File: config.mk
export PLATFORM = ihp-sg13g2
export DESIGN_NAME = hazard_stall_controller
export DESIGN_NICKNAME = d
export VERILOG_FILES = /design/src/rtl/hazard_stall_controller.sv
export SDC_FILE = /design/constraint.sdc
export NUM_CORES = 1
export LEC_CHECK = 0
export BUFFER_PORTS_ARGS = -buffer_cell sg13g2_buf_2
export CAP_MARGIN = 30
export CORE_AREA = 25 25 88 91
export CTS_BUF_LIST = sg13g2_buf_4 sg13g2_buf_8
export DETAILED_ROUTE_END_ITERATION = 8
export DIE_AREA = 0 0 113 116
export PLACE_DENSITY = 0.49
export SETUP_SLACK_MARGIN = 0.05
export SYNTH_ARGS = -nofsm -noshare
export SYNTH_HDL_FRONTEND = slang
export SYNTH_SLANG_ARGS = --single-unit
export TNS_END_PERCENT = 50
File: constraint.sdc
create_clock -name Clk -period 2.5 [get_ports Clk]
set_clock_uncertainty 0.2 [all_clocks]
set_input_delay 0.5 -clock Clk [delete_from_list [all_inputs] [get_ports Clk]]
set_output_delay 0.5 -clock Clk [all_outputs]
set_load 0.05 [all_outputs]
File: src/rtl/hazard_stall_controller.sv
//------------------------------------------------------------------------------
// hazard_stall_controller
//   Stall/flush sequencer for the 5-stage pipeline. It drives the PC and
//   IF/ID load enables and the IF/ID and ID/EX flushes. It handles load-use
//   hazards and taken branches, and freezes the front end while the
//   iterative mul/div unit occupies EX.
//   Optional macro HAZARD_STATS_EN adds the StallCycles and FlushEvents
//   32-bit event counters.
//   Revision: 1.0
//------------------------------------------------------------------------------
`default_nettype none

module hazard_stall_controller #(
   parameter int MULDIV_CYCLES = 4,
   parameter int CNT_W         = 4
) (
   input  logic       Clk,
   input  logic       Reset,
   input  logic [4:0] ID_Rs,
   input  logic [4:0] ID_Rt,
   input  logic       ID_UsesRt,
   input  logic       ID_IsMulDiv,
   input  logic       EX_MemRead,
   input  logic [4:0] EX_Rd,
   input  logic       Branch_Taken,
   output logic       PCWrite,
   output logic       IFID_Write,
   output logic       IFID_Flush,
   output logic       IDEX_Flush,
   output logic       Busy
`ifdef HAZARD_STATS_EN
   ,
   output logic [31:0] StallCycles,
   output logic [31:0] FlushEvents
`endif
);

   localparam logic [0:0] RUN     = 1'b0;
   localparam logic [0:0] MD_BUSY = 1'b1;

   logic [0:0]       state;
   logic [0:0]       state_nxt;
   logic [CNT_W-1:0] cnt;
   logic [CNT_W-1:0] cnt_nxt;
   logic             load_use;
   logic             pc_write_c;
   logic             ifid_write_c;
   logic             ifid_flush_c;
   logic             idex_flush_c;

   // A load in EX whose destination feeds the ID instruction; r0 is never a hazard
   assign load_use = EX_MemRead && (EX_Rd != 5'd0) &&
                     ((EX_Rd == ID_Rs) || (ID_UsesRt && (EX_Rd == ID_Rt)));

   // Priority decode: branch flush, mul/div freeze, load-use bubble, mul/div issue
   always_comb begin
      pc_write_c   = 1'b1;
      ifid_write_c = 1'b1;
      ifid_flush_c = 1'b0;
      idex_flush_c = 1'b0;
      state_nxt    = state;
      cnt_nxt      = cnt;
      if (Branch_Taken) begin
         ifid_flush_c = 1'b1;
         idex_flush_c = 1'b1;
         state_nxt    = RUN;
         cnt_nxt      = '0;
      end else if (state == MD_BUSY) begin
         pc_write_c   = 1'b0;
         ifid_write_c = 1'b0;
         idex_flush_c = 1'b1;
         if (cnt <= CNT_W'(1)) begin
            state_nxt = RUN;
            cnt_nxt   = '0;
         end else begin
            cnt_nxt = cnt - CNT_W'(1);
         end
      end else if (load_use) begin
         pc_write_c   = 1'b0;
         ifid_write_c = 1'b0;
         idex_flush_c = 1'b1;
      end else if (ID_IsMulDiv) begin
         state_nxt = MD_BUSY;
         cnt_nxt   = CNT_W'(MULDIV_CYCLES - 1);
      end
   end

   // While reset is held the pipeline free-runs with no flushes
   assign PCWrite    = Reset | pc_write_c;
   assign IFID_Write = Reset | ifid_write_c;
   assign IFID_Flush = ~Reset & ifid_flush_c;
   assign IDEX_Flush = ~Reset & idex_flush_c;
   assign Busy       = (state == MD_BUSY);

   // State and busy down-counter
   always_ff @(posedge Clk or posedge Reset) begin
      if (Reset) begin
         state <= RUN;
         cnt   <= '0;
      end else begin
         state <= state_nxt;
         cnt   <= cnt_nxt;
      end
   end

`ifdef HAZARD_STATS_EN
   // Event counters: stalled-PC cycles and branch flush cycles, wrapping
   always_ff @(posedge Clk or posedge Reset) begin
      if (Reset) begin
         StallCycles <= '0;
         FlushEvents <= '0;
      end else begin
         if (!PCWrite)     StallCycles <= StallCycles + 32'd1;
         if (Branch_Taken) FlushEvents <= FlushEvents + 32'd1;
      end
   end
`endif

endmodule

`default_nettype wire

==> flow_summary.json, run 1 <==
{
  "syn-instance-count": 54,
  "slew_headroom": 0.922,
  "rsz0062_at_grt": "no",
  "min_delay_path_depth": 3,
  "gr-usage-all-layers": 0.0227,
  "slew_violations": 0,
  "reg2reg_slack_ns": 1.35,
  "ys_types": 18,
  "cts_tree": "done",
  "finalHoldViolations": 0,
  "drv_fanout": 0,
  "tns_ns": 0,
  "grt_pass1_vias": 511,
  "outcome": "complete, no violations",
  "path_cells": "buf_2 > or4_1 > o21ai_1 > nor2_1 > o21ai_1 > buf_2",
  "portBuffers": 25,
  "worstPathArrival_ns": 1.38,
  "final_area_um2": 1040,
  "fmax_ghz": 0.481,
  "drt_iter0_markers": 12,
  "routed_wl_mm": 2.08,
  "critPathRequiredTime_ns": 1.80,
  "syn_to_final_growth_pct": 37.2,
  "worst_pin_slew_ns": 0.196,
  "hp-class": "reg2reg",
  "critPathBufInv": 2,
  "cts_hold_buf": 0,
  "io_pins": 26,
  "crit_path_max_fanout": 3,
  "powerDensity_nw_per_um2": 224,
  "p_total_mw": 0.233,
  "num_antenna_cells": 0,
  "startpoint_type": "input pin",
  "synth_seq_area_share": 0.322,
  "rr_worst_depth": 6,
  "ir_drop_uv": 1940,
  "wire_per_inst_um": 24.8,
  "antenna_found_initial": 0,
  "r2r_start": "Busy$_DFF_PP0_",
  "cp-end-kind": "output pin",
  "path_class": "in2out",
  "num_vias": 451,
  "yosysTopAreaCell": "dfrbpq_1",
  "hpwl_mm": 1.83,
  "max_cap_viol_count": 0,
  "cts-root-buf": "buf_4",
  "worstHoldEndpoint": "cnt[3]$_DFFE_PP0P_",
  "grt_first_pass_wirelength_mm": 3.15,
  "synth.top_cells.by_area": "dfrbpq_1 32%, xor2_1 17%, nor2_1 6.7%",
  "fin_crit_ns": 2.08,
  "ys_ff_latch": 5,
  "cts_num_sinks": 5,
  "syn_area_per_cell_um2": 14.1,
  "timing.final.crit_share": 0.832,
  "ctsResizeCount": 0,
  "reg2reg_to": "cnt[2]$_DFFE_PP0P_",
  "worstHoldStart": "cnt[3]$_DFFE_PP0P_",
  "critPathMaxStageDelay_ns": 0.21,
  "cts_max_level": 1,
  "die_width_um": 113,
  "cts_buffers": 3,
  "viasPerCell": 5.37,
  "critPathSlowestCell": "or4_1",
  "fp.dieH_um": 116,
  "drc": 0,
  "grt_max_degree": 8,
  "coreArea_um2": 4010,
  "dr.pass1.iters": 2,
  "synth-warning-count": 1,
  "start_util": 0.190,
  "mappedNetlistArea_um2": 760,
  "final-setup-viol-count": 0,
  "leakage_nw": 188,
  "synth_top_area_frac": 0.322,
  "placed_cell_area_um2": 994,
  "grt_overflow": 0,
  "path_clk_slew_ns": 0.03,
  "routabilityCongestion": 0.580,
  "final_nets": 106,
  "cts_buffer_depth": 2,
  "tapCellCount": 0,
  "cts_setup_buffers": 0,
  "rows": 17,
  "postRouteAntennaNets": 0,
  "cp_top_family": "simple AND/OR/NAND/NOR gates",
  "dieArea_um2": 13100,
  "drive_gt1_frac": 0.357,
  "clock_latency_ns": 0.16,
  "syn-num-nets": 75
}
[synth_stat cells]
library cell  n
o21ai_1       4
mux2_1        1
inv_1         3
nor3_1        5
a22oi_1       2
and2_1        3
xor2_1        9
a21oi_1       5
nor4_2        1
nor2b_1       2
nor2_1        7
buf_1         1
nor3_2        1
nand2b_1      2
xnor2_1       1
dfrbpq_1      5
or4_1         1
a21o_1        1
[tightest hold or removal path, stage by stage, from the launching register on]
cell and delay [ns]:
dfrbpq_1 0.20, inv_1 0.04, nor3_1 0.04, and2_1 0.07
[placed cells by master (no fill, tap or decap), drive strengths merged, types with 2 or more instances in the layout]
cell type  count
nand2b         2
xor2           9
a22oi          2
nor3           6
and2           3
nor2b          2
dfrbpq         5
nor2           7
a21oi          5
inv            4
o21ai          4
buf           30
[sequential cells by signal, summed over array words and instances, names as in the netlist]
signal,cells
cnt,4
Busy,1
[final cells by class]
class,instances,area [µm²]
fillers,291,2970
multi-input cells,45,492
flip-flops and latches,5,245
repair buffers,27,241
clock buffers,3,43.5
inverters,3,16.3
clock inverters,1,5.44
[kinds of logic after synthesis]
| group | after synthesis | synth area share |
|---|---|---|
| XOR/XNOR | 10 | 0.191 |
| AND/OR/NAND/NOR | 22 | 0.279 |
| AO/OA/AOI/OAI | 12 | 0.153 |
| multiplexers | 1 | 0.0239 |
| buffers and inverters | 4 | 0.0310 |
| flip-flops | 5 | 0.322 |
[stage by stage]
stage	cells	hold slack [ns]	utilization	setup slack, ns
finish	84	0.179	0.260	0.421
global route	84	0.212	0.260	0.354
CTS	84	0.180	0.260	0.428
detailed placement	80	0.166	0.248	0.428
global placement	80	0.167	0.248	0.441
floorplan	54	0.133	-	0.166
[worst max-delay path by stage]
| stage | cells past startpoint | start | to |
|---|---|---|---|
| after detailed placement | 6 | EX_Rd[4] | PCWrite |
| after global placement | 6 | EX_Rd[4] | IFID_Write |
| after CTS | 6 | EX_Rd[4] | PCWrite |
| final | 6 | EX_Rd[4] | PCWrite |
| after global routing | 6 | EX_Rd[4] | PCWrite |
| after floorplan | 5 | EX_Rd[4] | PCWrite |
[metal layers]
layer / wire length (µm) / track usage
Metal4: 17 / 0
Metal5: 0 / 0
Metal3: 1190 / 0.0470
Metal2: 876 / 0.0429
[report_power, final]
part / internal, mW / switching, mW
Combinational: 0.0237 / 0.0271
Clock: 0.0448 / 0.0217
Sequential: 0.113 / 0.00260
Total: 0.182 / 0.0514
Power figures use the tool's default switching activity.
==> inputs of run 2 (changes only) <==
--- a/config.mk
+++ b/config.mk
@@ -5,13 +5,14 @@
 export SDC_FILE = /design/constraint.sdc
 export NUM_CORES = 1
 export LEC_CHECK = 0
+export ABC_AREA = 1
 export BUFFER_PORTS_ARGS = -buffer_cell sg13g2_buf_2
 export CAP_MARGIN = 30
 export CORE_AREA = 25 25 88 91
 export CTS_BUF_LIST = sg13g2_buf_4 sg13g2_buf_8
 export DETAILED_ROUTE_END_ITERATION = 8
 export DIE_AREA = 0 0 113 116
-export PLACE_DENSITY = 0.49
+export PLACE_DENSITY = 0.51
 export SETUP_SLACK_MARGIN = 0.05
 export SYNTH_ARGS = -nofsm -noshare
 export SYNTH_HDL_FRONTEND = slang
==> constraint.sdc (replaced) <==
create_clock -name Clk -period 2.08 [get_ports Clk]
set_clock_uncertainty 0.2 [all_clocks]
set_input_delay 0.416 -clock Clk [delete_from_list [all_inputs] [get_ports Clk]]
set_output_delay 0.416 -clock Clk [all_outputs]
set_load 0.05 [all_outputs]
==> run 2 against run 1 <==
  * Clock-buffer cell count unchanged
  * Non-clock buffer count decreased by 2
  * Utilization rose by 1.4 points
  * Routed wire length up 6.4%
  * Critical path type unchanged
  * Largest cell class unchanged
==> flow_summary.json, run 2 <==
{
  "outcome": "complete, no violations",
  "max_cap_viol_count": 0,
  "rsz0062_at_grt": "no",
  "synth.top_cells.by_area": "dfrbpq_1 29%, nand2_1 11%, nor2_1 8.7%",
  "hpwl_mm": 1.98,
  "mappedNetlistArea_um2": 833,
  "grt_overflow": 0,
  "synth_seq_area_share": 0.294,
  "critPathRequiredTime_ns": 1.46,
  "postRouteAntennaNets": 0,
  "syn_area_per_cell_um2": 11.7,
  "final_common_cell": "buf_2",
  "rows": 17,
  "cts_buffer_depth": 2,
  "finalHoldViolations": 0,
  "synth_ff_type": "dfrbpq_1",
  "portBuffers": 25,
  "path_class": "in2out",
  "cts_num_sinks": 5,
  "dieArea_um2": 13100,
  "timing.final.crit_share": 0.868,
  "drc": 0,
  "cts_hold_buf": 0,
  "worstPathArrival_ns": 1.19,
  "final_cell_mix": "25 x buf_2, 13 x nand2_1, 10 x nor2_1",
  "cts_setup_buffers": 0,
  "min_delay_path_depth": 2,
  "coreArea_um2": 4010,
  "synth-warning-count": 1,
  "cts_tree": "done",
  "crit_path_max_fanout": 3,
  "start_util": 0.208,
  "syn_to_final_growth_pct": 32.2,
  "pre_cts_slack_ns": 0.265,
  "drt_iter0_markers": 16,
  "grt_max_degree": 7,
  "worstHoldEndpoint": "cnt[3]$_DFFE_PP0P_",
  "hp-class": "reg2reg",
  "num_antenna_cells": 0,
  "layout_setup_ws_ns": 0.275,
  "yosys.cell_count.top_type": "nand2_1",
  "grt_pass1_vias": 546,
  "tns_ns": 0,
  "startpoint_type": "input pin",
  "io_pins": 26,
  "routabilityCongestion": 0.561,
  "powerDensity_nw_per_um2": 263,
  "tapCellCount": 0,
  "rr_worst_depth": 5,
  "reg2reg_slack_ns": 1.12,
  "viasPerCell": 4.76,
  "cts_buffers": 3,
  "routed_wl_mm": 2.22,
  "fp.dieH_um": 116,
  "clock_latency_ns": 0.16,
  "ys_ff_latch": 5,
  "slew_violations": 0,
  "antenna_found_initial": 0,
  "drv_fanout": 0,
  "die_width_um": 113,
  "slew_headroom": 0.923,
  "grt_first_pass_wirelength_mm": 3.50,
  "leakage_nw": 181,
  "drive_gt1_frac": 0.374,
  "ctsResizeCount": 0,
  "reg2reg_to": "cnt[2]$_DFFE_PP0P_",
  "wire_per_inst_um": 22.4,
  "cts_max_level": 1,
  "dr.pass1.iters": 2,
  "yosysTopAreaCell": "dfrbpq_1",
  "synthTopCellsByCount": "13 x nand2_1, 10 x nor2_1, 6 x inv_1, 6 x nand2_2, 6 x nand2b_1",
  "syn-instance-count": 71,
  "num_vias": 471,
  "syn-num-nets": 92,
  "final_nets": 121,
  "ys_types": 18,
  "gr-usage-all-layers": 0.0250,
  "fin_crit_ns": 1.80,
  "worst_pin_slew_ns": 0.194,
  "path_clk_slew_ns": 0.03,
  "r2r_start": "cnt[1]$_DFFE_PP0P_",
  "fmax_ghz": 0.554,
  "cts-root-buf": "buf_4",
  "final-setup-viol-count": 0,
  "regMostFlops": "cnt",
  "cp-end-kind": "output pin",
  "worstHoldStart": "cnt[3]$_DFFE_PP0P_",
  "holdWs_ns": 0.115,
  "ir_drop_uv": 1940,
  "largest_reg_flops": 4,
  "synth_top_area_frac": 0.294
}
==> run 2: final cells by class <==
type,instances,area [µm²]
timing repair buffer,25,227
clock inverter,1,5.44
fill,309,2910
sequential,5,245
inverter,8,47.2
multi-input combinational,57,533
clock buffer,3,43.5
==> run 2: worst max path at each step <==
| stage | cells past startpoint | startpoint | slack, ns | to |
|---|---|---|---|---|
| floorplan | 10 | ID_Rt[4] | 0.06 | PCWrite |
| global placement | 9 | EX_Rd[0] | 0.29 | IFID_Write |
| detailed placement | 11 | EX_Rd[4] | 0.26 | IFID_Write |
| CTS | 9 | EX_Rd[0] | 0.26 | IFID_Write |
| global route | 11 | EX_Rd[3] | 0.17 | IFID_Write |
| finish | 9 | EX_Rd[0] | 0.28 | IFID_Write |
==> run 2: critical path, cell delays in order <==
cell and delay [ns]:
buf_2 0.08, xor2_1 0.11, nor2_1 0.08, nand3_1 0.09, nand2_2 0.04, nand2_2 0.06, nand2b_1 0.05, nand3_1 0.10
buf_2 0.17
==> run 2: metrics by stage <==
stage	area (µm²)	util	cells	power, mW
2_1_floorplan	835	-	71	0.183
3_3_place_gp	1050	0.262	95	0.211
3_5_place_dp	1050	0.262	95	0.210
4_1_cts	1100	0.275	99	0.292
5_1_grt	1100	0.275	99	0.305
6_report	1100	0.275	99	0.290
==> run 2: cell families after synthesis <==
logic type / after synthesis / synth area share
buf+inv: 9 / 0.0654
simple gates: 44 / 0.451
compound gates: 6 / 0.0675
xor+xnor: 7 / 0.122
flops: 5 / 0.294
==> run 2: per-layer routing <==
layer   vias to the layer above  routed length, µm  global-route usage
Metal4                        0                  0                   0
Metal1                      283                  -                   -
Metal3                        0               1100              0.0442
Metal5                        -                  0                   0
Metal2                      188               1120              0.0570
==> run 2: power by group <==
| part | internal [mW] | switching, mW | total (mW) |
|---|---|---|---|
| combinational | 0.0297 | 0.0368 | 0.0665 |
| clock | 0.0539 | 0.0267 | 0.0808 |
| sequential | 0.138 | 0.00472 | 0.142 |
==> inputs of run 3 (changes only) <==
--- a/config.mk
+++ b/config.mk
@@ -10,6 +10,7 @@
 export CAP_MARGIN = 30
 export CORE_AREA = 25 25 88 91
 export CTS_BUF_LIST = sg13g2_buf_4 sg13g2_buf_8
+export CTS_CLUSTER_SIZE = 7
 export DETAILED_ROUTE_END_ITERATION = 8
 export DIE_AREA = 0 0 113 116
 export PLACE_DENSITY = 0.51
==> constraint.sdc (replaced) <==
create_clock -name Clk -period 2.3 [get_ports Clk]
set_clock_uncertainty 0.2 [all_clocks]
set_input_delay 0.46 -clock Clk [delete_from_list [all_inputs] [get_ports Clk]]
set_output_delay 0.46 -clock Clk [all_outputs]
set_load 0.05 [all_outputs]
==> run 3 against run 2 <==
  * Via count rose by 1.3%
  * Hold slack lost 0.0084 ns
  * Final cell count did not move
  * Final area is the same
  * Largest cell class unchanged
==> flow_summary.json, run 3 (synthesis results as in run 2) <==
{
  "slew_headroom": 0.929,
  "fin_crit_ns": 1.90,
  "grt_first_pass_wirelength_mm": 3.23,
  "final_common_cell": "buf_2",
  "cts_max_level": 1,
  "num_antenna_cells": 0,
  "hp-class": "reg2reg",
  "largest_reg_flops": 4,
  "dr.pass1.iters": 3,
  "tapCellCount": 0,
  "routed_wl_mm": 2.12,
  "hpwl_mm": 1.91,
  "fillers": 308,
  "cts_num_sinks": 5,
  "die_width_um": 113,
  "postRouteAntennaNets": 0,
  "cts_hold_buf": 0,
  "cts_setup_buffers": 0,
  "leakage_nw": 181,
  "final_cell_mix": "25 x buf_2, 13 x nand2_1, 10 x nor2_1",
  "critPathSlowestCell": "buf_2",
  "grt_max_degree": 7,
  "num_vias": 477,
  "cts_buffers": 3,
  "endpoint": "PCWrite",
  "drv_fanout": 0,
  "io_pins": 26,
  "dieArea_um2": 13100,
  "start_util": 0.208,
  "crit_cells": 10,
  "worstPathArrival_ns": 1.24,
  "finalHoldViolations": 0,
  "regMostFlops": "cnt",
  "rows": 17,
  "fp.dieH_um": 116,
  "routabilityCongestion": 0.537,
  "critPathMaxStageDelay_ns": 0.17,
  "reg2reg_to": "cnt[2]$_DFFE_PP0P_",
  "reg2reg_slack_ns": 1.33,
  "clock_latency_ns": 0.16,
  "ff_latch_area_um2": 245,
  "path_cells": "buf_2 > xnor2_1 > nand2_1 > nor2b_2 > nand2_2 > nand2_2 > nand2_2 > nand2b_1 > nand3_1 > buf_2",
  "r2r_start": "cnt[1]$_DFFE_PP0P_",
  "cp-end-kind": "output pin",
  "wl_metal2_mm": 1.06,
  "final_util": 0.275,
  "final_nets": 121,
  "slew_violations": 0,
  "path_class": "in2out",
  "gr-usage-all-layers": 0.0235,
  "grt_pass1_vias": 511,
  "tns_ns": 0,
  "portBuffers": 25,
  "grt_overflow": 0,
  "worst_pin_slew_ns": 0.178,
  "viasPerCell": 4.82,
  "startpoint_type": "input pin",
  "drive_gt1_frac": 0.374,
  "cp_top_family": "simple AND/OR/NAND/NOR gates",
  "drc": 0,
  "cts_tree": "done",
  "outcome": "complete, no violations",
  "min_delay_path_depth": 2,
  "final-setup-viol-count": 0,
  "coreArea_um2": 4010,
  "cts-root-buf": "buf_4",
  "ctsResizeCount": 0,
  "path_clk_slew_ns": 0.03,
  "crit_start": "EX_Rd[3]",
  "critPathRequiredTime_ns": 1.64,
  "crit_path_max_fanout": 4,
  "powerDensity_nw_per_um2": 236,
  "max_cap_viol_count": 0,
  "multi_input_area_um2": 533,
  "rr_worst_depth": 5,
  "wire_per_inst_um": 21.4,
  "ir_drop_uv": 242,
  "critPathBufInv": 2,
  "cp_common_cell": "nand2_2",
  "cts_buffer_depth": 2,
  "drt_iter0_markers": 12,
  "metal4_wirelength_um": 2,
  "syn_to_final_growth_pct": 32.2,
  "rsz0062_at_grt": "no",
  "wl_metal3_mm": 1.05,
  "antenna_found_initial": 0,
  "timing.final.crit_share": 0.826,
  "fmax_ghz": 0.526
}
==> run 3: stage by stage <==
step                worst slack [ns]  hold slack (ns)  power, mW  area, µm²  instances
detailed placement             0.386            0.102      0.190       1050         95
finish                         0.401            0.106      0.260       1100         99
CTS                            0.382            0.111      0.262       1100         99
floorplan                      0.176           0.0810      0.166        833         71
global route                   0.325            0.137      0.273       1100         99
global placement               0.414            0.101      0.190       1050         95
==> run 3: area by class of cell <==
class / instances / share of cell area
Clock buffer: 3 / 0.0395
Clock inverter: 1 / 0.00494
Inverter: 8 / 0.0428
Multi-Input combinational cell: 57 / 0.484
Sequential cell: 5 / 0.222
Timing Repair Buffer: 25 / 0.206
==> run 3: how the worst min path moves through the flow <==
stage                        from            endpoint  slack, ns
5_1_grt        cnt[3]$_DFFE_PP0P_  cnt[3]$_DFFE_PP0P_       0.14
3_5_place_dp   cnt[3]$_DFFE_PP0P_  cnt[3]$_DFFE_PP0P_       0.10
3_3_place_gp   cnt[3]$_DFFE_PP0P_  cnt[3]$_DFFE_PP0P_       0.10
2_1_floorplan  cnt[3]$_DFFE_PP0P_  cnt[3]$_DFFE_PP0P_       0.08
6_report       cnt[3]$_DFFE_PP0P_  cnt[3]$_DFFE_PP0P_       0.11
4_1_cts        cnt[3]$_DFFE_PP0P_  cnt[3]$_DFFE_PP0P_       0.11
==> run 3: worst register-to-register path: cells and delay by family (launching register included) <==
kind	cells	stage delay [ns]
buffers and inverters	1	0.06
DFF	1	0.20
AOI/OAI and AO/OA	2	0.20
and+or+nand+nor	2	0.18
==> run 3: layer usage <==
layer   vias up  GRT usage  share of wire
Metal3        2     0.0409           0.50
Metal1      283          -              -
Metal4        0          0        0.00095
Metal2      192     0.0541           0.50
Metal5        -          0              0
==> run 3: power by group <==
part	internal, mW	switching, mW	total [mW]
registers	0.124	0.00413	0.129
logic	0.0269	0.0326	0.0595
clock network	0.0487	0.0228	0.0716
total	0.200	0.0595	0.260
